The PDK used here is ASAP7 with modified .lib files: the timing, capacitance and power values were changed, while the .lef, .gds and wire RC files are unchanged. All results below are for the modified .lib, and differ from what the original PDK gives.

<file path="config.mk">
export PLATFORM = asap7
export DESIGN_NAME = id_stage_ctrl
export DESIGN_NICKNAME = d
export VERILOG_FILES = /design/src/rtl/id_stage_ctrl.sv
export SDC_FILE = /design/constraint.sdc
export NUM_CORES = 1
export LEC_CHECK = 0
export BUFFER_PORTS_ARGS = -buffer_cell BUFx3_ASAP7_75t_R
export CAP_MARGIN = 40
export CORE_ASPECT_RATIO = 0.75
export CORE_MARGIN = 2
export CORE_UTILIZATION = 48
export CORNER = WC
export CTS_BUF_LIST = BUFx4_ASAP7_75t_R BUFx8_ASAP7_75t_R
export DETAILED_ROUTE_END_ITERATION = 8
export PLACE_DENSITY = 0.79
export SLEW_MARGIN = 10
export SYNTH_ARGS = -nofsm -noshare
export SYNTH_HDL_FRONTEND = slang
export SYNTH_SLANG_ARGS = --single-unit
export WC_NLDM_LIB_FILES = /design/modified/asap7sc7p5t_AO_RVT_SS_nldm_211120.lib /design/modified/asap7sc7p5t_INVBUF_RVT_SS_nldm_220122.lib /design/modified/asap7sc7p5t_OA_RVT_SS_nldm_211120.lib /design/modified/asap7sc7p5t_SIMPLE_RVT_SS_nldm_211120.lib /design/modified/asap7sc7p5t_SEQ_RVT_SS_nldm_220123.lib
</file>
<file path="constraint.sdc">
# times in ps, capacitances in fF
create_clock -name clk -period 430 [get_ports clk]
set_input_delay 0 -clock clk [delete_from_list [all_inputs] [get_ports clk]]
set_output_delay 0 -clock clk [all_outputs]
set_load 2 [all_outputs]
</file>
<file path="src/rtl/id_stage_ctrl.sv">
// id_stage_ctrl: registered LEGv8 decode stage with NZCV register, load-use bubble, stall and flush
module id_stage_ctrl #(
    parameter int DATA_W         = 64,
    parameter int REG_AW         = 5,
    parameter bit LOAD_USE_STALL = 1'b1
) (
    input  logic              clk,
    input  logic              rst_n,
    input  logic              if_valid,
    input  logic [31:0]       if_instr,
    output logic              if_ready,
    input  logic              ex_ready,
    input  logic              flush,
    input  logic              flags_we,
    input  logic [3:0]        flags_in,
    input  logic              cbz_zero,
    output logic              id_valid,
    output logic [REG_AW-1:0] id_rd,
    output logic [REG_AW-1:0] id_rn,
    output logic [REG_AW-1:0] id_rm,
    output logic [DATA_W-1:0] id_imm,
    output logic [5:0]        id_shamt,
    output logic [2:0]        id_alu_op,
    output logic [8:0]        id_ctrl,
    output logic              id_br_taken,
    output logic              id_br_uncond,
    output logic              id_illegal,
    output logic [3:0]        flags_q
);
    localparam logic [REG_AW-1:0] REG_ZERO = '1;
    typedef struct packed {
        logic              valid;
        logic [REG_AW-1:0] rd;
        logic [REG_AW-1:0] rn;
        logic [REG_AW-1:0] rm;
        logic [DATA_W-1:0] imm;
        logic [5:0]        shamt;
        logic [2:0]        alu_op;
        logic [8:0]        ctrl;
        logic              br_taken;
        logic              br_uncond;
        logic              illegal;
    } id_t;
    id_t d, q;
    logic [10:0] op;
    logic [REG_AW-1:0] rd, rn, rm;
    logic [DATA_W-1:0] imm9, imm19, imm26;
    logic is_addi, is_subi, is_add, is_sub, is_adds, is_subs, is_and, is_orr, is_eor;
    logic is_lsl, is_lsr, is_ldur, is_stur, is_b, is_bcond, is_cbz, is_cbnz;
    logic is_imm, is_rr, is_sh, is_mem, is_cb, reads_rn;
    logic [3:0] f;
    logic [7:0] cv;
    logic cond_ok, hazard, stall, accept;
    assign op    = if_instr[31:21];
    assign rd    = REG_AW'(if_instr[4:0]);
    assign rn    = REG_AW'(if_instr[9:5]);
    assign rm    = REG_AW'(if_instr[20:16]);
    assign imm9  = {{(DATA_W-9){if_instr[20]}}, if_instr[20:12]};
    assign imm19 = {{(DATA_W-19){if_instr[23]}}, if_instr[23:5]};
    assign imm26 = {{(DATA_W-26){if_instr[25]}}, if_instr[25:0]};
    assign is_addi  = op[10:1] == 10'b1001000100;
    assign is_subi  = op[10:1] == 10'b1101000100;
    assign is_add   = op == 11'b10001011000;
    assign is_sub   = op == 11'b11001011000;
    assign is_adds  = op == 11'b10101011000;
    assign is_subs  = op == 11'b11101011000;
    assign is_and   = op == 11'b10001010000;
    assign is_orr   = op == 11'b10101010000;
    assign is_eor   = op == 11'b11001010000;
    assign is_lsl   = op == 11'b11010011011;
    assign is_lsr   = op == 11'b11010011010;
    assign is_ldur  = op == 11'b11111000010;
    assign is_stur  = op == 11'b11111000000;
    assign is_b     = op[10:5] == 6'b000101;
    assign is_bcond = op[10:3] == 8'b01010100;
    assign is_cbz   = op[10:3] == 8'b10110100;
    assign is_cbnz  = op[10:3] == 8'b10110101;
    assign is_imm   = is_addi | is_subi;
    assign is_rr    = is_add | is_sub | is_adds | is_subs | is_and | is_orr | is_eor;
    assign is_sh    = is_lsl | is_lsr;
    assign is_mem   = is_ldur | is_stur;
    assign is_cb    = is_cbz | is_cbnz;
    assign reads_rn = is_imm | is_rr | is_sh | is_mem;
    // Same-cycle flag write is forwarded so a B.cond right behind a flag-setter sees fresh NZCV
    assign f       = flags_we ? flags_in : flags_q;
    assign cv      = {1'b1, ~f[2] & (f[3] == f[0]), f[3] == f[0], f[1] & ~f[2], f[0], f[3], f[1], f[2]};
    assign cond_ok = cv[if_instr[3:1]] ^ (if_instr[0] & (if_instr[3:1] != 3'd7));
    assign hazard  = if_valid & q.valid & q.ctrl[3] & (q.rd != REG_ZERO) &
                     ((reads_rn & (rn == q.rd)) | (is_rr & (rm == q.rd)) | ((is_stur | is_cb) & (rd == q.rd)));
    assign stall    = LOAD_USE_STALL & hazard;
    assign if_ready = rst_n & ex_ready & ~stall;
    assign accept   = if_valid & if_ready;
    always_comb begin
        d = '0;
        d.valid = 1'b1;
        d.illegal = ~(is_imm | is_rr | is_sh | is_mem | is_b | is_bcond | is_cb);
        if (is_imm) begin
            d.rd = rd;
            d.rn = rn;
            d.imm = DATA_W'(if_instr[21:10]);
            d.alu_op = is_subi ? 3'b011 : 3'b010;
            d.ctrl = 9'b010100000;
        end
        if (is_rr) begin
            d.rd = rd;
            d.rn = rn;
            d.rm = rm;
            d.alu_op = is_and ? 3'b100 : is_orr ? 3'b101 : is_eor ? 3'b110 : (is_sub | is_subs) ? 3'b011 : 3'b010;
            d.ctrl = {6'b000100, is_adds | is_subs, 2'b00};
        end
        if (is_sh) begin
            d.rd = rd;
            d.rn = rn;
            d.shamt = if_instr[15:10];
            d.ctrl = {8'b00010001, is_lsl};
        end
        if (is_mem) begin
            d.rd = is_ldur ? rd : '0;
            d.rn = rn;
            d.rm = is_stur ? rd : '0;
            d.imm = imm9;
            d.alu_op = 3'b010;
            d.ctrl = is_ldur ? 9'b011101000 : 9'b110010000;
        end
        if (is_b) begin
            d.imm = imm26;
            d.br_taken = 1'b1;
            d.br_uncond = 1'b1;
        end
        if (is_bcond | is_cb) begin
            d.imm = imm19;
            d.br_taken = is_bcond ? cond_ok : is_cbz ? cbz_zero : ~cbz_zero;
            d.rm = is_cb ? rd : '0;
            d.ctrl = is_cb ? 9'b100000000 : 9'b000000000;
        end
    end
    always_ff @(posedge clk or negedge rst_n) begin
        if (!rst_n) begin
            q <= '0;
            flags_q <= '0;
        end else begin
            if (flags_we) flags_q <= flags_in;
            if (flush || (ex_ready && !accept)) q <= '0;
            else if (ex_ready) q <= d;
        end
    end
    assign {id_valid, id_rd, id_rn, id_rm, id_imm, id_shamt, id_alu_op, id_ctrl, id_br_taken, id_br_uncond, id_illegal} = q;
endmodule

</file>
<file path="asap7_excerpts/config.mk">
# Some lines of asap7/config.mk
# The design's config.mk overrides what is set with ?=.
export DONT_USE_CELLS          = *x1p*_ASAP7* *xp*_ASAP7*
export DONT_USE_CELLS          += SDF* ICG*
export IO_PLACER_H             ?= M4
export IO_PLACER_V             ?= M5
export MIN_ROUTING_LAYER       ?= M2
export MIN_CLK_ROUTING_LAYER   ?= M4
export MAX_ROUTING_LAYER       ?= M7
</file>
<file path="asap7_excerpts/tech.lef">
# Some lines of asap7/lef/asap7_tech_1x_201209.lef
LAYER M1
  TYPE ROUTING ;
  DIRECTION VERTICAL ;
  PITCH 0.036 ;
  WIDTH 0.018 ;
END M1
LAYER M2
  TYPE ROUTING ;
  DIRECTION HORIZONTAL ;
  WIDTH 0.018 ;
  PITCH 0.045 0.036 ;
END M2
LAYER M3
  TYPE ROUTING ;
  DIRECTION VERTICAL ;
  PITCH 0.036 ;
  WIDTH 0.018 ;
END M3
LAYER M4
  TYPE ROUTING ;
  DIRECTION HORIZONTAL ;
  PITCH 0.048 ;
  WIDTH 0.024 ;
END M4
LAYER M5
  TYPE ROUTING ;
  DIRECTION VERTICAL ;
  PITCH 0.048 ;
  WIDTH 0.024 ;
END M5
LAYER M6
  TYPE ROUTING ;
  DIRECTION HORIZONTAL ;
  PITCH 0.064 ;
  WIDTH 0.032 ;
END M6
LAYER M7
  TYPE ROUTING ;
  DIRECTION VERTICAL ;
  PITCH 0.064 ;
  WIDTH 0.032 ;
  TYPE ROUTING ;
  DIRECTION VERTICAL ;
END M7
# Some lines of asap7/lef/asap7sc7p5t_28_R_1x_220121a.lef
SITE asap7sc7p5t
  CLASS CORE ;
  SIZE 0.054 BY 0.270 ;
END asap7sc7p5t
</file>
<file path="asap7_excerpts/setRC.tcl">
# Some lines of asap7/setRC.tcl
# kohm/um and fF/um, for estimates until the routed wires are extracted.
set_layer_rc -layer M2 -resistance 4.62311E-02 -capacitance 1.84542E-01
set_layer_rc -layer M3 -resistance 3.63251E-02 -capacitance 1.53955E-01
set_layer_rc -layer M4 -resistance 2.03083E-02 -capacitance 1.89434E-01
set_layer_rc -layer M5 -resistance 1.93005E-02 -capacitance 1.71593E-01
set_layer_rc -layer M6 -resistance 1.18619E-02 -capacitance 1.76146E-01
set_layer_rc -layer M7 -resistance 1.25311E-02 -capacitance 1.47030E-01
set_wire_rc -signal -resistance 3.23151E-02 -capacitance 1.73323E-01
set_wire_rc -clock -resistance 5.13971E-02 -capacitance 1.44549E-01
</file>
<file path="asap7_excerpts/modified/cells.lib">
/* Modified .lib (not the original ASAP7 values) */
/* An excerpt, not the whole library; the values are the modified ones that the flow read. It holds,
   for a selection of cell families, the type with the most instances after synthesis of the first
   run. Some cells of the worst setup path after layout of the first run are included. Some of that
   path's arcs have their delay table, with only the index points near the path's slews and loads.
   Of an arc's conditions, only those that set its delay on the path are kept. The other tables are
   samples, cut to their first index points. All files have the units and conditions of the first.
   Other cells, attributes and tables are omitted. */
/* /design/modified/asap7sc7p5t_AO_RVT_SS_nldm_211120.lib (modified) */
library (asap7sc7p5t_AO_RVT_SS_nldm_211120) {
  delay_model : table_lookup;
  capacitive_load_unit (1,ff);
  leakage_power_unit : "1pW";
  time_unit : "1ps";
  voltage_unit : "1V";
  input_threshold_pct_fall : 50;
  input_threshold_pct_rise : 50;
  nom_voltage : 0.63;
  output_threshold_pct_fall : 50;
  output_threshold_pct_rise : 50;
  slew_lower_threshold_pct_fall : 10;
  slew_lower_threshold_pct_rise : 10;
  slew_upper_threshold_pct_fall : 90;
  slew_upper_threshold_pct_rise : 90;
  lu_table_template (delay_template_7x7_x1) {
    variable_1 : input_net_transition;
    variable_2 : total_output_net_capacitance;
  }
  power_lut_template (power_template_7x7_x1) {
    variable_1 : input_transition_time;
    variable_2 : total_output_net_capacitance;
  }
  cell (AO21x1_ASAP7_75t_R) {
    area : 0.08748;
    leakage_power () {
      value : 1420.06;
    }
    pin (Y) {
      direction : output;
      function : "(A1 * A2) + (B)";
      internal_power () {
        related_pin : "B";
        when : "(!A1 * !A2)";
        rise_power (power_template_7x7_x1) {
          index_1 ("5, 10");
          index_2 ("0.72, 1.44, 2.88");
          values ( \
            "0.108163, 0.111712, 0.114423", \
            "0.10503, 0.108716, 0.111684" \
          );
        }
      }
    }
    pin (A1) {
      direction : input;
      capacitance : 0.586537;
    }
    pin (A2) {
      direction : input;
      capacitance : 0.602207;
    }
    pin (B) {
      direction : input;
      capacitance : 0.603221;
    }
  }
  cell (AO221x2_ASAP7_75t_R) {
    area : 0.16038;
    pin (Y) {
      direction : output;
      function : "(A1 * A2) + (B1 * B2) + (C)";
      timing () {
        related_pin : "B2";
        timing_sense : positive_unate;
        timing_type : combinational;
        when : "(A1 * !A2 * B1 * !C)";
        cell_fall (delay_template_7x7_x1) {
          index_1 ("10, 20, 40");
          index_2 ("1.44, 2.88, 5.76");
          values ( \
            "61.6155, 69.0557, 80.7272", \
            "64.2617, 71.6798, 83.3962", \
            "70.3624, 77.7889, 89.4966" \
          );
        }
      }
    }
    pin (A1) {
      direction : input;
      capacitance : 0.497596;
    }
    pin (A2) {
      direction : input;
      capacitance : 0.461211;
    }
    pin (B1) {
      direction : input;
      capacitance : 0.551264;
    }
    pin (B2) {
      direction : input;
      capacitance : 0.51367;
    }
    pin (C) {
      direction : input;
      capacitance : 0.510506;
    }
  }
}
/* /design/modified/asap7sc7p5t_INVBUF_RVT_SS_nldm_220122.lib (modified) */
library (asap7sc7p5t_INVBUF_RVT_SS_nldm_211120) {
  lu_table_template (delay_template_7x7_x1) {
    variable_1 : input_net_transition;
    variable_2 : total_output_net_capacitance;
  }
  power_lut_template (power_template_7x7_x1) {
    variable_1 : input_transition_time;
    variable_2 : total_output_net_capacitance;
  }
  cell (BUFx2_ASAP7_75t_R) {
    area : 0.0729;
    leakage_power () {
      value : 1829.32;
    }
    pin (Y) {
      direction : output;
      function : "A";
      internal_power () {
        related_pin : "A";
        rise_power (power_template_7x7_x1) {
          index_1 ("5, 10");
          index_2 ("1.44, 2.88");
          values ( \
            "0.193077, 0.201871", \
            "0.190408, 0.198907" \
          );
        }
      }
    }
    pin (A) {
      direction : input;
      capacitance : 0.501435;
    }
  }
  cell (BUFx6f_ASAP7_75t_R) {
    area : 0.1458;
    pin (Y) {
      direction : output;
      function : "A";
      timing () {
        related_pin : "A";
        timing_sense : positive_unate;
        timing_type : combinational;
        cell_fall (delay_template_7x7_x1) {
          index_1 ("20, 40, 80");
          index_2 ("2.88, 5.76");
          values ( \
            "29.0963, 32.5144", \
            "36.0457, 39.4872", \
            "46.2789, 49.9791" \
          );
        }
      }
    }
    pin (A) {
      direction : input;
      capacitance : 1.10805;
    }
  }
  cell (INVx1_ASAP7_75t_R) {
    area : 0.04374;
    leakage_power () {
      value : 869.804;
    }
    pin (Y) {
      direction : output;
      function : "!A";
      timing () {
        related_pin : "A";
        timing_sense : negative_unate;
        timing_type : combinational;
        cell_rise (delay_template_7x7_x1) {
          index_1 ("5, 10, 20");
          index_2 ("0.72, 1.44, 2.88");
          values ( \
            "14.5066, 21.35, 34.8629", \
            "17.09, 23.9806, 37.509", \
            "22.2066, 29.242, 42.8008" \
          );
        }
      }
    }
    pin (A) {
      direction : input;
      capacitance : 0.625067;
    }
  }
}
/* /design/modified/asap7sc7p5t_OA_RVT_SS_nldm_211120.lib (modified) */
library (asap7sc7p5t_OA_RVT_SS_nldm_211120) {
  lu_table_template (delay_template_7x7_x1) {
    variable_1 : input_net_transition;
    variable_2 : total_output_net_capacitance;
  }
  cell (OA21x2_ASAP7_75t_R) {
    area : 0.10206;
    leakage_power () {
      value : 3169.51;
    }
    pin (Y) {
      direction : output;
      function : "(A1 * B) + (A2 * B)";
      timing () {
        related_pin : "B";
        timing_sense : positive_unate;
        timing_type : combinational;
        when : "(A1 * !A2)";
        cell_fall (delay_template_7x7_x1) {
          index_1 ("10, 20, 40");
          index_2 ("2.88, 5.76, 11.52");
          values ( \
            "32.9973, 41.1924, 56.4058", \
            "36.9637, 45.1702, 60.3935", \
            "44.363, 52.6644, 67.8158" \
          );
        }
      }
    }
    pin (A1) {
      direction : input;
      capacitance : 0.554045;
    }
    pin (A2) {
      direction : input;
      capacitance : 0.586358;
    }
    pin (B) {
      direction : input;
      capacitance : 0.574137;
    }
  }
  cell (OAI21x1_ASAP7_75t_R) {
    area : 0.11664;
    pin (Y) {
      direction : output;
      function : "(!A1 * !A2) + (!B)";
      timing () {
        related_pin : "A1";
        timing_sense : negative_unate;
        timing_type : combinational;
        cell_fall (delay_template_7x7_x1) {
          index_1 ("5, 10, 20, 40");
          index_2 ("2.88, 5.76");
          values ( \
            "21.5748, 34.9075", \
            "23.0503, 36.4147", \
            "25.8188, 39.2484", \
            "31.177, 44.8982" \
          );
        }
      }
    }
    pin (A1) {
      direction : input;
      capacitance : 1.1105;
    }
    pin (A2) {
      direction : input;
      capacitance : 0.944316;
    }
    pin (B) {
      direction : input;
      capacitance : 1.26096;
    }
  }
}
/* /design/modified/asap7sc7p5t_SIMPLE_RVT_SS_nldm_211120.lib (modified) */
library (asap7sc7p5t_SIMPLE_RVT_SS_nldm_211120) {
  lu_table_template (delay_template_7x7_x1) {
    variable_1 : input_net_transition;
    variable_2 : total_output_net_capacitance;
  }
  cell (AND4x1_ASAP7_75t_R) {
    area : 0.10206;
    leakage_power () {
      value : 1092.89;
    }
    pin (Y) {
      direction : output;
      function : "(A * B * C * D)";
    }
    pin (A) {
      direction : input;
      capacitance : 0.613898;
    }
    pin (B) {
      direction : input;
      capacitance : 0.567145;
    }
    pin (C) {
      direction : input;
      capacitance : 0.563113;
    }
    pin (D) {
      direction : input;
      capacitance : 0.584394;
    }
  }
  cell (AND5x1_ASAP7_75t_R) {
    area : 0.11664;
    pin (Y) {
      direction : output;
      function : "(A * B * C * D * E)";
      timing () {
        related_pin : "C";
        timing_sense : positive_unate;
        timing_type : combinational;
        cell_rise (delay_template_7x7_x1) {
          index_1 ("5, 10, 20, 40");
          index_2 ("5.76, 11.52, 23.04");
          values ( \
            "81.3646, 115.71, 182.983", \
            "82.5263, 116.893, 184.162", \
            "84.5059, 118.878, 186.147", \
            "88.0736, 122.441, 189.707" \
          );
        }
      }
    }
    pin (A) {
      direction : input;
      capacitance : 0.533937;
    }
    pin (B) {
      direction : input;
      capacitance : 0.480725;
    }
    pin (C) {
      direction : input;
      capacitance : 0.479256;
    }
    pin (D) {
      direction : input;
      capacitance : 0.478936;
    }
    pin (E) {
      direction : input;
      capacitance : 0.521138;
    }
  }
  cell (NAND2x1_ASAP7_75t_R) {
    area : 0.08748;
    leakage_power () {
      value : 724.129;
    }
    pin (Y) {
      direction : output;
      function : "(!A) + (!B)";
      timing () {
        related_pin : "A";
        timing_sense : negative_unate;
        timing_type : combinational;
        cell_rise (delay_template_7x7_x1) {
          index_1 ("5, 10, 20");
          index_2 ("0.72, 1.44");
          values ( \
            "17.2097, 22.6666", \
            "19.1, 24.6038", \
            "23.1673, 28.6377" \
          );
        }
      }
    }
    pin (A) {
      direction : input;
      capacitance : 1.08213;
    }
    pin (B) {
      direction : input;
      capacitance : 1.0816;
    }
  }
  cell (NOR2x1_ASAP7_75t_R) {
    area : 0.08748;
    leakage_power () {
      value : 1690.66;
    }
    pin (Y) {
      direction : output;
      function : "(!A * !B)";
      timing () {
        related_pin : "A";
        timing_sense : negative_unate;
        timing_type : combinational;
        cell_rise (delay_template_7x7_x1) {
          index_1 ("5, 10, 20");
          index_2 ("0.72, 1.44, 2.88");
          values ( \
            "13.5264, 18.037, 26.9597", \
            "15.1095, 19.6536, 28.613", \
            "17.8501, 22.4281, 31.4421" \
          );
        }
      }
    }
    pin (A) {
      direction : input;
      capacitance : 0.930803;
    }
    pin (B) {
      direction : input;
      capacitance : 0.946097;
    }
  }
  cell (OR3x1_ASAP7_75t_R) {
    area : 0.08748;
    leakage_power () {
      value : 1321.91;
    }
    pin (Y) {
      direction : output;
      function : "(A) + (B) + (C)";
      timing () {
        related_pin : "A";
        timing_sense : positive_unate;
        timing_type : combinational;
        cell_rise (delay_template_7x7_x1) {
          index_1 ("5, 10, 20");
          index_2 ("0.72, 1.44");
          values ( \
            "17.5182, 21.9562", \
            "19.1064, 23.5662", \
            "22.2735, 26.7097" \
          );
        }
      }
    }
    pin (A) {
      direction : input;
      capacitance : 0.483278;
    }
    pin (B) {
      direction : input;
      capacitance : 0.449595;
    }
    pin (C) {
      direction : input;
      capacitance : 0.450053;
    }
  }
  cell (TIEHIx1_ASAP7_75t_R) {
    area : 0.04374;
    leakage_power () {
      value : 1.15109;
    }
    pin (H) {
      direction : output;
      function : "1";
    }
  }
  cell (XOR2x2_ASAP7_75t_R) {
    area : 0.16038;
    leakage_power () {
      value : 3423.19;
    }
    pin (Y) {
      direction : output;
      function : "(A * !B) + (!A * B)";
      timing () {
        related_pin : "A";
        timing_sense : negative_unate;
        timing_type : combinational;
        when : "B";
        cell_rise (delay_template_7x7_x1) {
          index_1 ("20, 40, 80");
          index_2 ("1.44, 2.88, 5.76");
          values ( \
            "52.5122, 58.5064, 68.843", \
            "58.6494, 64.6361, 74.9699", \
            "67.591, 73.5733, 83.9488" \
          );
        }
      }
    }
    pin (A) {
      direction : input;
      capacitance : 0.745584;
    }
    pin (B) {
      direction : input;
      capacitance : 0.793017;
    }
  }
}
/* /design/modified/asap7sc7p5t_SEQ_RVT_SS_nldm_220123.lib (modified) */
library (asap7sc7p5t_SEQ_RVT_SS_nldm_220123) {
  lu_table_template (delay_template_7x7) {
    variable_1 : input_net_transition;
    variable_2 : total_output_net_capacitance;
  }
  power_lut_template (passive_power_template_7x1) {
    variable_1 : input_transition_time;
  }
  cell (DFFASRHQNx1_ASAP7_75t_R) {
    area : 0.37908;
    leakage_power () {
      value : 3643.99;
    }
    pin (QN) {
      direction : output;
      function : "IQN";
      timing () {
        related_pin : "CLK";
        timing_sense : non_unate;
        timing_type : rising_edge;
        cell_fall (delay_template_7x7) {
          index_1 ("20, 40, 80");
          index_2 ("1.44, 2.88, 5.76, 11.52");
          values ( \
            "97.1343, 111.622, 132.578, 165.913", \
            "104.177, 118.674, 139.616, 172.987", \
            "115.45, 129.948, 150.911, 184.287" \
          );
        }
      }
    }
    pin (CLK) {
      direction : input;
      capacitance : 0.442662;
      internal_power () {
        when : "(!D * !RESETN * !SETN * !QN)";
        rise_power (passive_power_template_7x1) {
          index_1 ("5, 10");
          values ( \
            "0.210145, 0.208589" \
          );
        }
      }
    }
    pin (D) {
      direction : input;
      capacitance : 0.538367;
    }
    pin (RESETN) {
      direction : input;
      capacitance : 0.718106;
    }
    pin (SETN) {
      direction : input;
      capacitance : 1.04694;
    }
    ff (IQN,IQNN) {
      clear : "!SETN";
      clocked_on : "CLK";
      next_state : "!D";
      preset : "!RESETN";
    }
  }
}
</file>
(results with the modified .lib)
# [Use of the excerpt's cells after synthesis of the first run]
[synth_cells_by_type] cell_type="INVx1" count=76 total_area_um2=3.324
[synth_cells_by_type] cell_type="DFFASRHQNx1" count=66 total_area_um2=25.019
[synth_cells_by_type] cell_type="BUFx2" count=53 total_area_um2=3.864
[synth_cells_by_type] cell_type="AO21x1" count=39 total_area_um2=3.412
[synth_cells_by_type] cell_type="XOR2x2" count=15 total_area_um2=2.406
[synth_cells_by_type] cell_type="AND4x1" count=13 total_area_um2=1.327
[synth_cells_by_type] cell_type="OA21x2" count=13 total_area_um2=1.327
[synth_cells_by_type] cell_type="NOR2x1" count=11 total_area_um2=0.962
[synth_cells_by_type] cell_type="NAND2x1" count=5 total_area_um2=0.437
[synth_cells_by_type] cell_type="OR3x1" count=5 total_area_um2=0.437
[synth_cells_by_type] cell_type="AO221x2" count=4 total_area_um2=0.642
[synth_cells_by_type] cell_type="AND5x1" count=4 total_area_um2=0.467
[synth_cells_by_type] cell_type="BUFx6f" count=2 total_area_um2=0.292
[synth_cells_by_type] cell_type="OAI21x1" count=2 total_area_um2=0.233
[synth_cells_by_type] cell_type="TIEHIx1" count=1 total_area_um2=0.044
[synth_cells_by_type] cell_type="types not in the excerpt (23)" count=117 total_area_um2=13.836
[synth_cells_by_type] cell_type="all cells" count=426 total_area_um2=58.028

# [Worst setup path after layout of the first run, arc by arc]
# Extracted parasitics: loads include the wires, and delays are computed at the effective capacitance, not at the whole load.
[layout_launch] path_type="reg-to-reg" launch_clk_at_ps=92.5
[layout_arcs] cell_type="DFFASRHQNx1" arc="CLK to QN" edges="rise to fall" wire_delay_in_ps=0.0 input_slew_ps=33.6 fanout=5 output_load_fF=3.90 arc_delay_ps=123.6
[layout_arcs] cell_type="XOR2x2" arc="A to Y" edges="fall to rise" wire_delay_in_ps=0.5 input_slew_ps=73.4 fanout=1 output_load_fF=0.52 arc_delay_ps=62.3
[layout_arcs] cell_type="AND5x1" arc="C to Y" edges="rise to rise" wire_delay_in_ps=0.0 input_slew_ps=14.8 fanout=1 output_load_fF=0.96 arc_delay_ps=54.8
[layout_arcs] cell_type="OA21x2" arc="B to Y" edges="rise to rise" wire_delay_in_ps=0.1 input_slew_ps=25.5 fanout=1 output_load_fF=1.31 arc_delay_ps=38.2
[layout_arcs] cell_type="OAI21x1" arc="A1 to Y" edges="rise to fall" wire_delay_in_ps=0.1 input_slew_ps=19.3 fanout=3 output_load_fF=2.95 arc_delay_ps=25.9
[layout_arcs] cell_type="BUFx6f" arc="A to Y" edges="fall to fall" wire_delay_in_ps=0.2 input_slew_ps=38.8 fanout=2 output_load_fF=2.63 arc_delay_ps=35.3
[layout_arcs] cell_type="AND2x4" arc="B to Y" edges="fall to fall" wire_delay_in_ps=0.2 input_slew_ps=12.5 fanout=5 output_load_fF=6.17 arc_delay_ps=31.4
[layout_arcs] cell_type="OA21x2" arc="B to Y" edges="fall to fall" wire_delay_in_ps=0.3 input_slew_ps=22.5 fanout=6 output_load_fF=4.54 arc_delay_ps=42.3
[layout_arcs] cell_type="AO221x2" arc="B2 to Y" edges="fall to fall" wire_delay_in_ps=0.6 input_slew_ps=36.6 fanout=1 output_load_fF=0.70 arc_delay_ps=65.5
[layout_path_end] arrival_ps=573.9 required_time_ps=515.7 path_slack_ps=-58.3

(results with the modified .lib)
==> impl_results.md, run 1 <==
* Status: finished, violations left
* Failing checks: setup timing
* Pwr Density at 3170 nW/um2
* Gr ovfl total at 0
* M3 WL at 786 um
* Starting density of the core at 50.0%
* CTS tree: done
* Die H at 13.5 um
* Vias post-DR at 5568
* Syn avg cell area at 0.136 um2
* Final setup violation count at 62
* DR WL/cell at 2.34 um
* Fin Setup TNS at -2539 ps
* Netlist Area Pre-Place at 58.0 um2
* Worst Slack Setup Final at -58.3 ps
* Final Cell Area at 83.5 um2
* N_diodes at 0
* Worst R2R Setup Slack at -58 ps
* Worst endpoint required time at 516 ps
* P_leak at 1160 nW
* Die ar. at 226 um2
* Largest net degree at the start of global routing at 68
* Slew @ Worst Pin at 218 ps
* Reg area at 25.0 um2
* Area occupied by multi-input gates at 24.9 um2
* Worst skew pair latency at 93 ps
* Residual DRC at 0
* Unique masters post-synth at 38
* Unrepaired setup endpoints after global routing: yes
* Hold/Removal Path Class: in -> async
* Hold_ws at 1.59 ps
* Synth area leaders: DFFASRHQNx1 (43%), BUFx2 (6.7%), AO32x1 (6.6%), AO21x1 (5.9%), INVx1 (5.7%)
* Largest area contributor in the netlist: DFFASRHQNx1
* Placed instance area at 74.3 um2
* Max-slew violation count at 0
* YS warnings at 1
* VDD IR max at 1.35 mV
* Vias in the first global route at 4942
* Core Rows at 34
* Hold Violations, Final at 0
* Worst Path Max Fanout at 6
* CORE AREA at 116 um2
* Max Fclk at 2050 MHz
* Share of cells above drive strength 1 at 51.5%
* PnR Total Power at 0.265 mW
* Filler Cell Count at 556
* Crit path kind: reg -> reg
* Core Util, Final at 71.9%
* Max-cap violations at 0
* I/O Pins at 149
* Critical Path Slowest Stage Cell: DFFASRHQNx1
* DRT antenna net count at 0
* R2R cell count at 8
* Die extent in x at 16.7 um
* M4 Wirelength at 388 um
* Worst-path clk slew at 34 ps
* Clock sink count at 66
* Max_slew headroom at 32.0%
* Final Cycle Share at 114%
* Final min period at 488 ps
* Post-Route WL at 1840 um
* Area grow syn2layout at 43.8%
* Vias per cell at 7.07
* Worst path max stage delay at 124 ps
* Yosys top cell area share at 43.1%
* Initial drt markers at 156
* Pre-antenna DRT Iters at 5
* Cell Chain, Critical Path: XOR2x2, AND5x1, OA21x2, OAI21x1, BUFx6f, AND2x4, OA21x2, AO221x2
* Placer Congestion at 0.635
* Htree depth at 3
* Root buffer cell: BUFx4
* FF+latch count, synth at 66
* IO Port Bufs at 148
* GRT Overall Usage at 9.69%
* CP startpoint kind: flop
* CP most frequent cell: OA21x2
* M2 wire length at 544 um
* First-pass GRT wire length at 2780 um
* Syn Inst Count at 426
* Critical path endpoint category: flop
* Data arrival time of the critical path at 574 ps
* Sequential area share after synthesis at 43.1%
* Hpwl dp at 1330 um
* CTS Buffer Depth at 2
* CTS Buf Count at 9
* Clk_skew at 6.62 ps
* # nets final at 758
flip-flops by register name, indices dropped and copies added (netlist names):
register	cells
id_imm	26
id_ctrl	8
id_shamt	6
id_rd	5
id_rm	5
id_rn	5
flags_q	4
id_alu_op	3
id_br_taken	1
id_br_uncond	1
id_illegal	1
id_valid	1
what timing repair did:
action                                 CTS  global route
endpoints found under the hold margin  120             0
pin swaps                               15            23
setup endpoints to repair               61            62
hold buffers                            69             0
gates resized for setup                 29            16
setup buffers                            7             8
gates cloned                             5             1
metal layers:
layer  up-vias  part of all wire [%]  global-route usage (%)
M1        1982                     -                       -
M3         625                    43                    17.5
M6           0                     0                       0
M2        2837                    30                    21.2
M7           -                     0                       0
M4         124                    21                    5.46
M5           0                   6.7                    3.66
through the flow:
step	std cells	setup slack, ps
2_1_floorplan	491	-50.4
3_3_place_gp	686	-29.1
3_5_place_dp	686	-41.4
4_1_cts	783	-51.7
5_1_grt	788	-69.1
6_report	788	-58.3
cells by family after synthesis:
logic type                synth area share (%)
other                                   0.0754
and+or+nand+nor                           12.6
DFF                                       43.1
xor gates and xnor gates                  4.42
AOI/OAI and AO/OA                         25.2
buffers and inverters                     14.6
path summary, 6_finish.rpt:
path / startpoint / to
hold reg to reg: id_imm[6] / id_imm[6]
hold / removal: rst_n / flags_q[3]
setup reg to reg: id_rd[0] / id_rm[1]
min in group clk: if_instr[24] / id_imm[24]
setup / recovery: id_rd[0] / id_rm[1]
max in group asynchronous: rst_n / id_ctrl[8]
synthesized netlist by cell type:
cell type	number
INVx2	5
OR3x2	1
AO33x2	1
BUFx3	5
INVx1	76
OR3x1	5
BUFx12f	1
AO221x1	11
OR2x2	2
AND4x2	1
TIEHIx1	1
OAI21x1	2
NAND2x2	1
AO22x1	15
BUFx6f	2
NAND2x1	5
XOR2x2	15
AO21x1	39
AND3x1	8
NOR2x1	11
NOR2x2	1
AOI21x1	2
AND4x1	13
AO32x1	33
DFFASRHQNx1	66
AND3x4	1
AO222x2	6
BUFx2	53
AND2x2	13
AND2x4	1
OA21x2	13
OR4x1	3
AO221x2	4
NOR3x1	1
AO22x2	1
XNOR2x2	1
OR5x1	3
AND5x1	4
report_power, final:
group	switching [mW]	internal, mW
sequential	0.000552	0.0793
clock	0.0529	0.0675
combinational	0.0288	0.0345
total	0.0823	0.181
critical path, delay by kind of cell (launching register included):
| family | cells | cell delay [ps] |
|---|---|---|
| AO/OA/AOI/OAI | 4 | 172 |
| flip-flops | 1 | 124 |
| AND/OR/NAND/NOR | 2 | 86 |
| XOR/XNOR | 1 | 62 |
| buffers and inverters | 1 | 35 |
cell usage in the layout (no fill, tap or decap), drive strengths merged, types with 3 or more instances in the layout:
cell type / count
BUF: 285
INV: 85
DFFASRHQN: 66
TIEHI: 66
AO21: 39
AO32: 33
AO22: 16
XOR2: 15
AND2: 15
AO221: 15
AND4: 14
OA21: 13
NOR2: 12
AND3: 9
AO222: 6
NAND2: 6
OR3: 6
AND5: 4
OR5: 3
OR4: 3
final cells by class:
type,count,area share [%]
clock buffer,12,1.64
clock inverter,4,0.367
inverter,81,4.35
multi-input combinational,218,29.9
sequential,66,30.0
tap,68,2.38
tie,66,3.46
timing repair buffer,273,28.0
Power figures use the tool's default switching activity.
==> inputs of run 2 (changes only) <==
--- a/config.mk
+++ b/config.mk
@@ -14,6 +14,7 @@
 export CTS_BUF_LIST = BUFx4_ASAP7_75t_R BUFx8_ASAP7_75t_R
 export DETAILED_ROUTE_END_ITERATION = 8
 export PLACE_DENSITY = 0.79
+export RECOVER_POWER = 50
 export SLEW_MARGIN = 10
 export SYNTH_ARGS = -nofsm -noshare
 export SYNTH_HDL_FRONTEND = slang
(results with the modified .lib)
==> run 2 against run 1 <==
Net effect:
- largest power group unchanged
- the flow still finishes with violations (setup timing)
- first-iteration DRC count is 4.5% lower
- clock-buffer cell count stayed put
- core utilization is 0.26 points lower
- clock power is essentially flat
==> impl_results.md, run 2 (same netlist as run 1, synthesis figures left out) <==
* CP most frequent cell: OA21x2
* DRT antenna net count at 0 (unchanged)
* Die H at 13.5 um (unchanged)
* DR WL/cell at 2.35 um (+0.60%)
* First-pass GRT wire length at 2780 um (unchanged)
* Status: finished, violations left
* CTS tree: done
* Hold/Removal Path Class: in -> reg
* Post-Route WL at 1850 um (+0.60%)
* Final Cell Area at 83.1 um2 (-0.37%)
* CTS Buffer Depth at 2 (unchanged)
* Final std cells w/o fill at 788 (unchanged)
* Commonest non-fill, non-tap cell in the layout: BUFx3
* Core Util, Final at 71.7% (-0.26 points)
* Vias in the first global route at 4942 (unchanged)
* Htree depth at 3 (unchanged)
* Max-cap violations at 0 (unchanged)
* Worst path max stage delay at 123 ps (about the same)
* Worst skew pair latency at 93 ps (about the same)
* Clk_skew at 5.96 ps (-0.651 ps)
* # nets final at 758 (unchanged)
* CTS Buf Count at 9 (unchanged)
* Max_slew headroom at 33.0% (+0.98 points)
* Placed instance area at 74.3 um2 (unchanged)
* Root buffer cell: BUFx4
* IO Port Bufs at 148 (unchanged)
* CP startpoint kind: flop
* Max Fclk at 2050 MHz (about the same)
* Die ar. at 226 um2 (unchanged)
* Residual DRC at 0 (unchanged)
* Share of cells above drive strength 1 at 51.4% (-0.14 points)
* Data arrival time of the critical path at 574 ps (about the same)
* CORE AREA at 116 um2 (unchanged)
* Critical path endpoint category: flop
* Vias post-DR at 5624 (+1.0%)
* Most frequent cells in the layout: BUFx3 (134), BUFx2 (122), INVx1 (75)
* Pre-antenna DRT Iters at 4 (-1)
* Crit path kind: reg -> reg
* Pwr Density at 3180 nW/um2 (+0.30%)
* Slew @ Worst Pin at 214 ps (-3.13 ps)
* Vias per cell at 7.14 (+1.0%)
* Worst endpoint required time at 516 ps (about the same)
* Cell Chain, Critical Path: XOR2x2, AND5x1, OA21x2, OAI21x1, BUFx6f, AND2x4, OA21x2, AO221x2
* N_diodes at 0 (unchanged)
* Placer Congestion at 0.635 (unchanged)
* I/O Pins at 149 (unchanged)
* Final Cycle Share at 114% (about the same)
* P_leak at 1140 nW (-1.8%)
* Hpwl dp at 1330 um (unchanged)
* Area grow syn2layout at 43.3%
* Clock sink count at 66 (unchanged)
* Dpl cells at 686 (unchanged)
* Unrepaired setup endpoints after global routing: yes
* Critical Path Slowest Stage Cell: DFFASRHQNx1
* Gr ovfl total at 0 (unchanged)
* VDD IR max at 1.35 mV (about the same)
* Initial drt markers at 149 (-4.5%)
* Area occupied by multi-input gates at 24.9 um2 (about the same)
* Worst Slack Setup Final at -58.3 ps (-0.0507 ps)
* Final setup violation count at 62 (unchanged)
* Reg area at 25.0 um2 (unchanged)
* Starting density of the core at 50.0% (unchanged)
* Worst-path clk slew at 34 ps (about the same)
* Largest register FFs at 26 (unchanged)
* Filler Cell Count at 563 (+1.3%)
* Die extent in x at 16.7 um (unchanged)
* Final min period at 488 ps (+0.0507 ps)
* GRT Overall Usage at 9.69% (unchanged)
* Core Rows at 34 (unchanged)
* Max-slew violation count at 0 (unchanged)
* Hold Violations, Final at 0 (unchanged)
* Failing checks: setup timing
* Largest net degree at the start of global routing at 68 (unchanged)
* Worst Path Max Fanout at 6 (unchanged)
-- run 2: cell type report --
class / count / area share, %
well taps: 68 / 2.38
clock inverters: 4 / 0.368
repair buffers: 273 / 27.7
inverters: 81 / 4.37
multi-input cells: 218 / 30.0
flip-flops and latches: 66 / 30.1
clock buffers: 12 / 1.65
tie cells: 66 / 3.47
-- run 2: worst max-delay path, delay by kind of cell, from the launching register on --
| family | cells | cell delay, ps |
|---|---|---|
| AO/OA/AOI/OAI | 4 | 172 |
| XOR/XNOR | 1 | 62 |
| buffers and inverters | 1 | 35 |
| flip-flops | 1 | 123 |
| AND/OR/NAND/NOR | 2 | 86 |
-- run 2: report_power, final --
group / switching [mW] / total, mW / internal [mW]
registers: 0.000552 / 0.0799 / 0.0793
logic: 0.0289 / 0.0641 / 0.0343
clock network: 0.0529 / 0.120 / 0.0675
-- run 2: final timing paths --
kind,start,end,slack (ps),depth (start not counted)
max in group asynchronous,rst_n,id_ctrl[8],351,4
max reg2reg,id_rd[0],id_rm[1],-58,8
min,if_instr[24],id_imm[24],3,4
min in group asynchronous,rst_n,flags_q[3],7,4
max,id_rd[0],id_rm[1],-58,8
min reg2reg,id_imm[6],id_imm[6],117,2
-- run 2: layer usage --
metal | global-route usage [%] | wire length (um)
M7 | 0 | 0
M4 | 5.46 | 364
M5 | 3.66 | 120
M3 | 17.5 | 796
M6 | 0 | 0
M2 | 21.2 | 572
-- run 2: metrics by stage --
step	hold slack, ps	worst slack [ps]	power, mW	TNS (ps)
2_1_floorplan	-28.8	-50.4	0.109	-1112
3_3_place_gp	41.6	-29.1	0.132	-658
3_5_place_dp	43.5	-41.4	0.132	-1085
4_1_cts	0.0416	-51.7	0.263	-1762
5_1_grt	0.606	-69.1	0.271	-3008
6_report	3.22	-58.3	0.264	-2511
-- run 2: timing repair --
action                                  in CTS  in global routing
pin swaps                                   15                 23
endpoints found under the setup margin      61                 62
hold buffers                                69                  0
gates resized for setup                     29                 16
setup buffers                                7                  8
endpoints found under the hold margin      120                  0
cloned                                       5                  1
==> inputs of run 3 (changes only) <==
--- a/config.mk
+++ b/config.mk
@@ -15,6 +15,7 @@
 export DETAILED_ROUTE_END_ITERATION = 8
 export PLACE_DENSITY = 0.79
 export RECOVER_POWER = 50
+export SKIP_CTS_REPAIR_TIMING = 1
 export SLEW_MARGIN = 10
 export SYNTH_ARGS = -nofsm -noshare
 export SYNTH_HDL_FRONTEND = slang
(results with the modified .lib)
==> run 3 against run 2 <==
Net effect:
- the run still ends with setup timing unresolved
- sequential share of layout area is 0.10 points higher
- non-clock buffer count decreased by 7
- clock skew grew 0.60 ps
- sequential cell count is the same
- global-route usage shrank 0.87 points
- via count decreased by 1.7%
- wire length is 0.22% lower
- first-iteration DRC count unchanged
- combinational power hardly changed
- die area is the same
- final area decreased by 0.33%
- register-to-register slack got worse by 13 ps
- largest power group unchanged
==> impl_results.md, run 3 (same netlist as run 1, synthesis figures left out) <==
* Status: finished, violations left
* Failing checks: setup timing
* Hold/Removal Path Class: in -> reg
* Core Rows at 34 (unchanged)
* Worst Slack Setup Final at -71.0 ps (-12.7 ps)
* Vias in the first global route at 4577 (-7.4%)
* Data arrival time of the critical path at 588 ps (+14 ps)
* Largest register FFs at 26 (unchanged)
* Crit path kind: reg -> reg
* Hold Violations, Final at 0 (unchanged)
* Pre-antenna DRT Iters at 4 (unchanged)
* Post-Route WL at 1850 um (-0.22%)
* Setup Slack @ Placement at -41.4 ps (unchanged)
* Commonest non-fill, non-tap cell in the layout: BUFx3
* Max Fclk at 2000 MHz (-2.5%)
* # nets final at 751 (-0.92%)
* WHS Path Cells at 4 (unchanged)
* Placed instance area at 74.3 um2 (unchanged)
* Placer Congestion at 0.635 (unchanged)
* Pwr Density at 3190 nW/um2 (+0.36%)
* Final min period at 501 ps (+12.7 ps)
* Most frequent cells in the layout: BUFx3 (155), BUFx2 (98), INVx1 (75)
* Max-slew violation count at 0 (unchanged)
* Die ar. at 226 um2 (unchanged)
* First-pass GRT wire length at 2540 um (-8.7%)
* Area grow syn2layout at 42.8%
* DRT antenna net count at 0 (unchanged)
* Stages on worst setup path at 8 (unchanged)
* Critical path endpoint category: flop
* Worst endpoint required time at 517 ps (about the same)
* Switching share of total power at 31.2% (about the same)
* Final setup violation count at 62 (unchanged)
* Worst skew pair latency at 93 ps (about the same)
* Largest net degree at the start of global routing at 68 (unchanged)
* I/O Pins at 149 (unchanged)
* Final Cycle Share at 117% (+3.0 points)
* Worst path max stage delay at 123 ps (about the same)
* Vias per cell at 7.08 (-0.79%)
* Worst Path Max Fanout at 6 (unchanged)
* R2R cell count at 8 (unchanged)
* Gr ovfl total at 0 (unchanged)
* Sequential Power Share at 30.2% (about the same)
* Max_slew headroom at 36.1% (+3.1 points)
* Root buffer cell: BUFx4
* VDD IR max at 1.36 mV (+0.81%)
* CP bufs+invs at 1 (unchanged)
* IO Port Bufs at 148 (unchanged)
* Die H at 13.5 um (unchanged)
* CORE AREA at 116 um2 (unchanged)
* Internal Power at 0.181 mW (about the same)
* P_leak at 1150 nW (+0.90%)
* CTS tree: done
* Critical Path Slowest Stage Cell: DFFASRHQNx1
* Combinational cell fraction of total power at 24.2% (about the same)
* CTS Buffer Depth at 2 (unchanged)
* N_diodes at 0 (unchanged)
* Slew @ Worst Pin at 204 ps (-10.0 ps)
* Hpwl dp at 1330 um (unchanged)
* Htree depth at 3 (unchanged)
* Clock sink count at 66 (unchanged)
* Cell Chain, Critical Path: BUFx3, XOR2x2, AND3x1, AND4x1, AOI21x1, AND2x4, OA21x2, AO221x2
* Die extent in x at 16.7 um (unchanged)
* GRT Overall Usage at 8.82% (-0.87 points)
* CTS Buf Count at 9 (unchanged)
* Core Util, Final at 71.4% (-0.24 points)
* Starting density of the core at 50.0% (unchanged)
* Worst path top cell family by delay: compound AO/OA/AOI/OAI gates
* Share of cells above drive strength 1 at 51.3% (-0.056 points)
* Unrepaired setup endpoints after global routing: yes
* Max-cap violations at 0 (unchanged)
* Worst-path clk slew at 34 ps (about the same)
* Clk_skew at 6.56 ps (+0.600 ps)
* NetSw at 0.0824 mW (+0.13%)
* Initial drt markers at 149 (unchanged)
* CP startpoint kind: flop
* Residual DRC at 0 (unchanged)
* DR WL/cell at 2.37 um (+0.68%)
* Vias post-DR at 5530 (-1.7%)
* Clock network power share at 45.6% (about the same)
* Final Cell Area at 82.9 um2 (-0.33%)
run 3: changes by cell type in the layout (fill, tap and decap cells not counted), sizes merged:
cell / before / now
BUF: 285 / 278
run 3: layer usage:
metal	vias up	wire, um	track usage [%]
M7	-	0	0
M6	0	0	0
M5	2	117	3.34
M4	108	384	5.39
M3	647	793	15.4
M2	2805	553	19.5
M1	1968	-	-
run 3: cell type report:
class	count	area, um2
clock buffers	12	1.37
repair buffers	266	22.8
fillers	562	33.1
well taps	68	1.98
clock inverters	4	0.306
multi-input cells	218	24.9
flip-flops and latches	66	25.0
inverters	81	3.63
tie cells	66	2.89
run 3: per-stage QoR:
| stage | cells | power (mW) | hold WS (ps) | TNS [ps] |
|---|---|---|---|---|
| 3_5_place_dp | 686 | 0.132 | 43.5 | -1085 |
| 6_report | 781 | 0.265 | 2.48 | -3016 |
| 5_1_grt | 781 | 0.271 | 1.02 | -3202 |
| 2_1_floorplan | 491 | 0.109 | -28.8 | -1112 |
| 4_1_cts | 702 | 0.250 | -61.4 | -1407 |
| 3_3_place_gp | 686 | 0.132 | 41.6 | -658 |
run 3: worst reg2reg max path, stage delays in order (launching register included):
cell and delay, ps:
DFFASRHQNx1 123, BUFx3 45, XOR2x2 48, AND3x1 33
AND4x1 50, AOI21x1 40, AND2x4 47, OA21x2 43
AO221x2 67
run 3: worst paths after layout:
kind                            slack [ps]    startpoint    endpoint
min in group asynchronous                7         rst_n    id_rn[0]
worst min-delay path                     2  if_instr[24]  id_imm[24]
worst max register to register         -71      id_rd[0]    id_rm[1]
worst min register to register         117     id_imm[6]   id_imm[6]
worst max-delay path                   -71      id_rd[0]    id_rm[1]
max in group asynchronous              358         rst_n  id_imm[22]
run 3: power groups by stage:
| stage | combinational, mW | sequential, mW | clock (mW) |
|---|---|---|---|
| after floorplan | 0.0272 | 0.0822 | 0 |
| after global placement | 0.0496 | 0.0823 | 0 |
| after detailed placement | 0.0501 | 0.0823 | 0 |
| after CTS | 0.0502 | 0.0799 | 0.120 |
| after global routing | 0.0664 | 0.0799 | 0.125 |
| final | 0.0641 | 0.0800 | 0.121 |
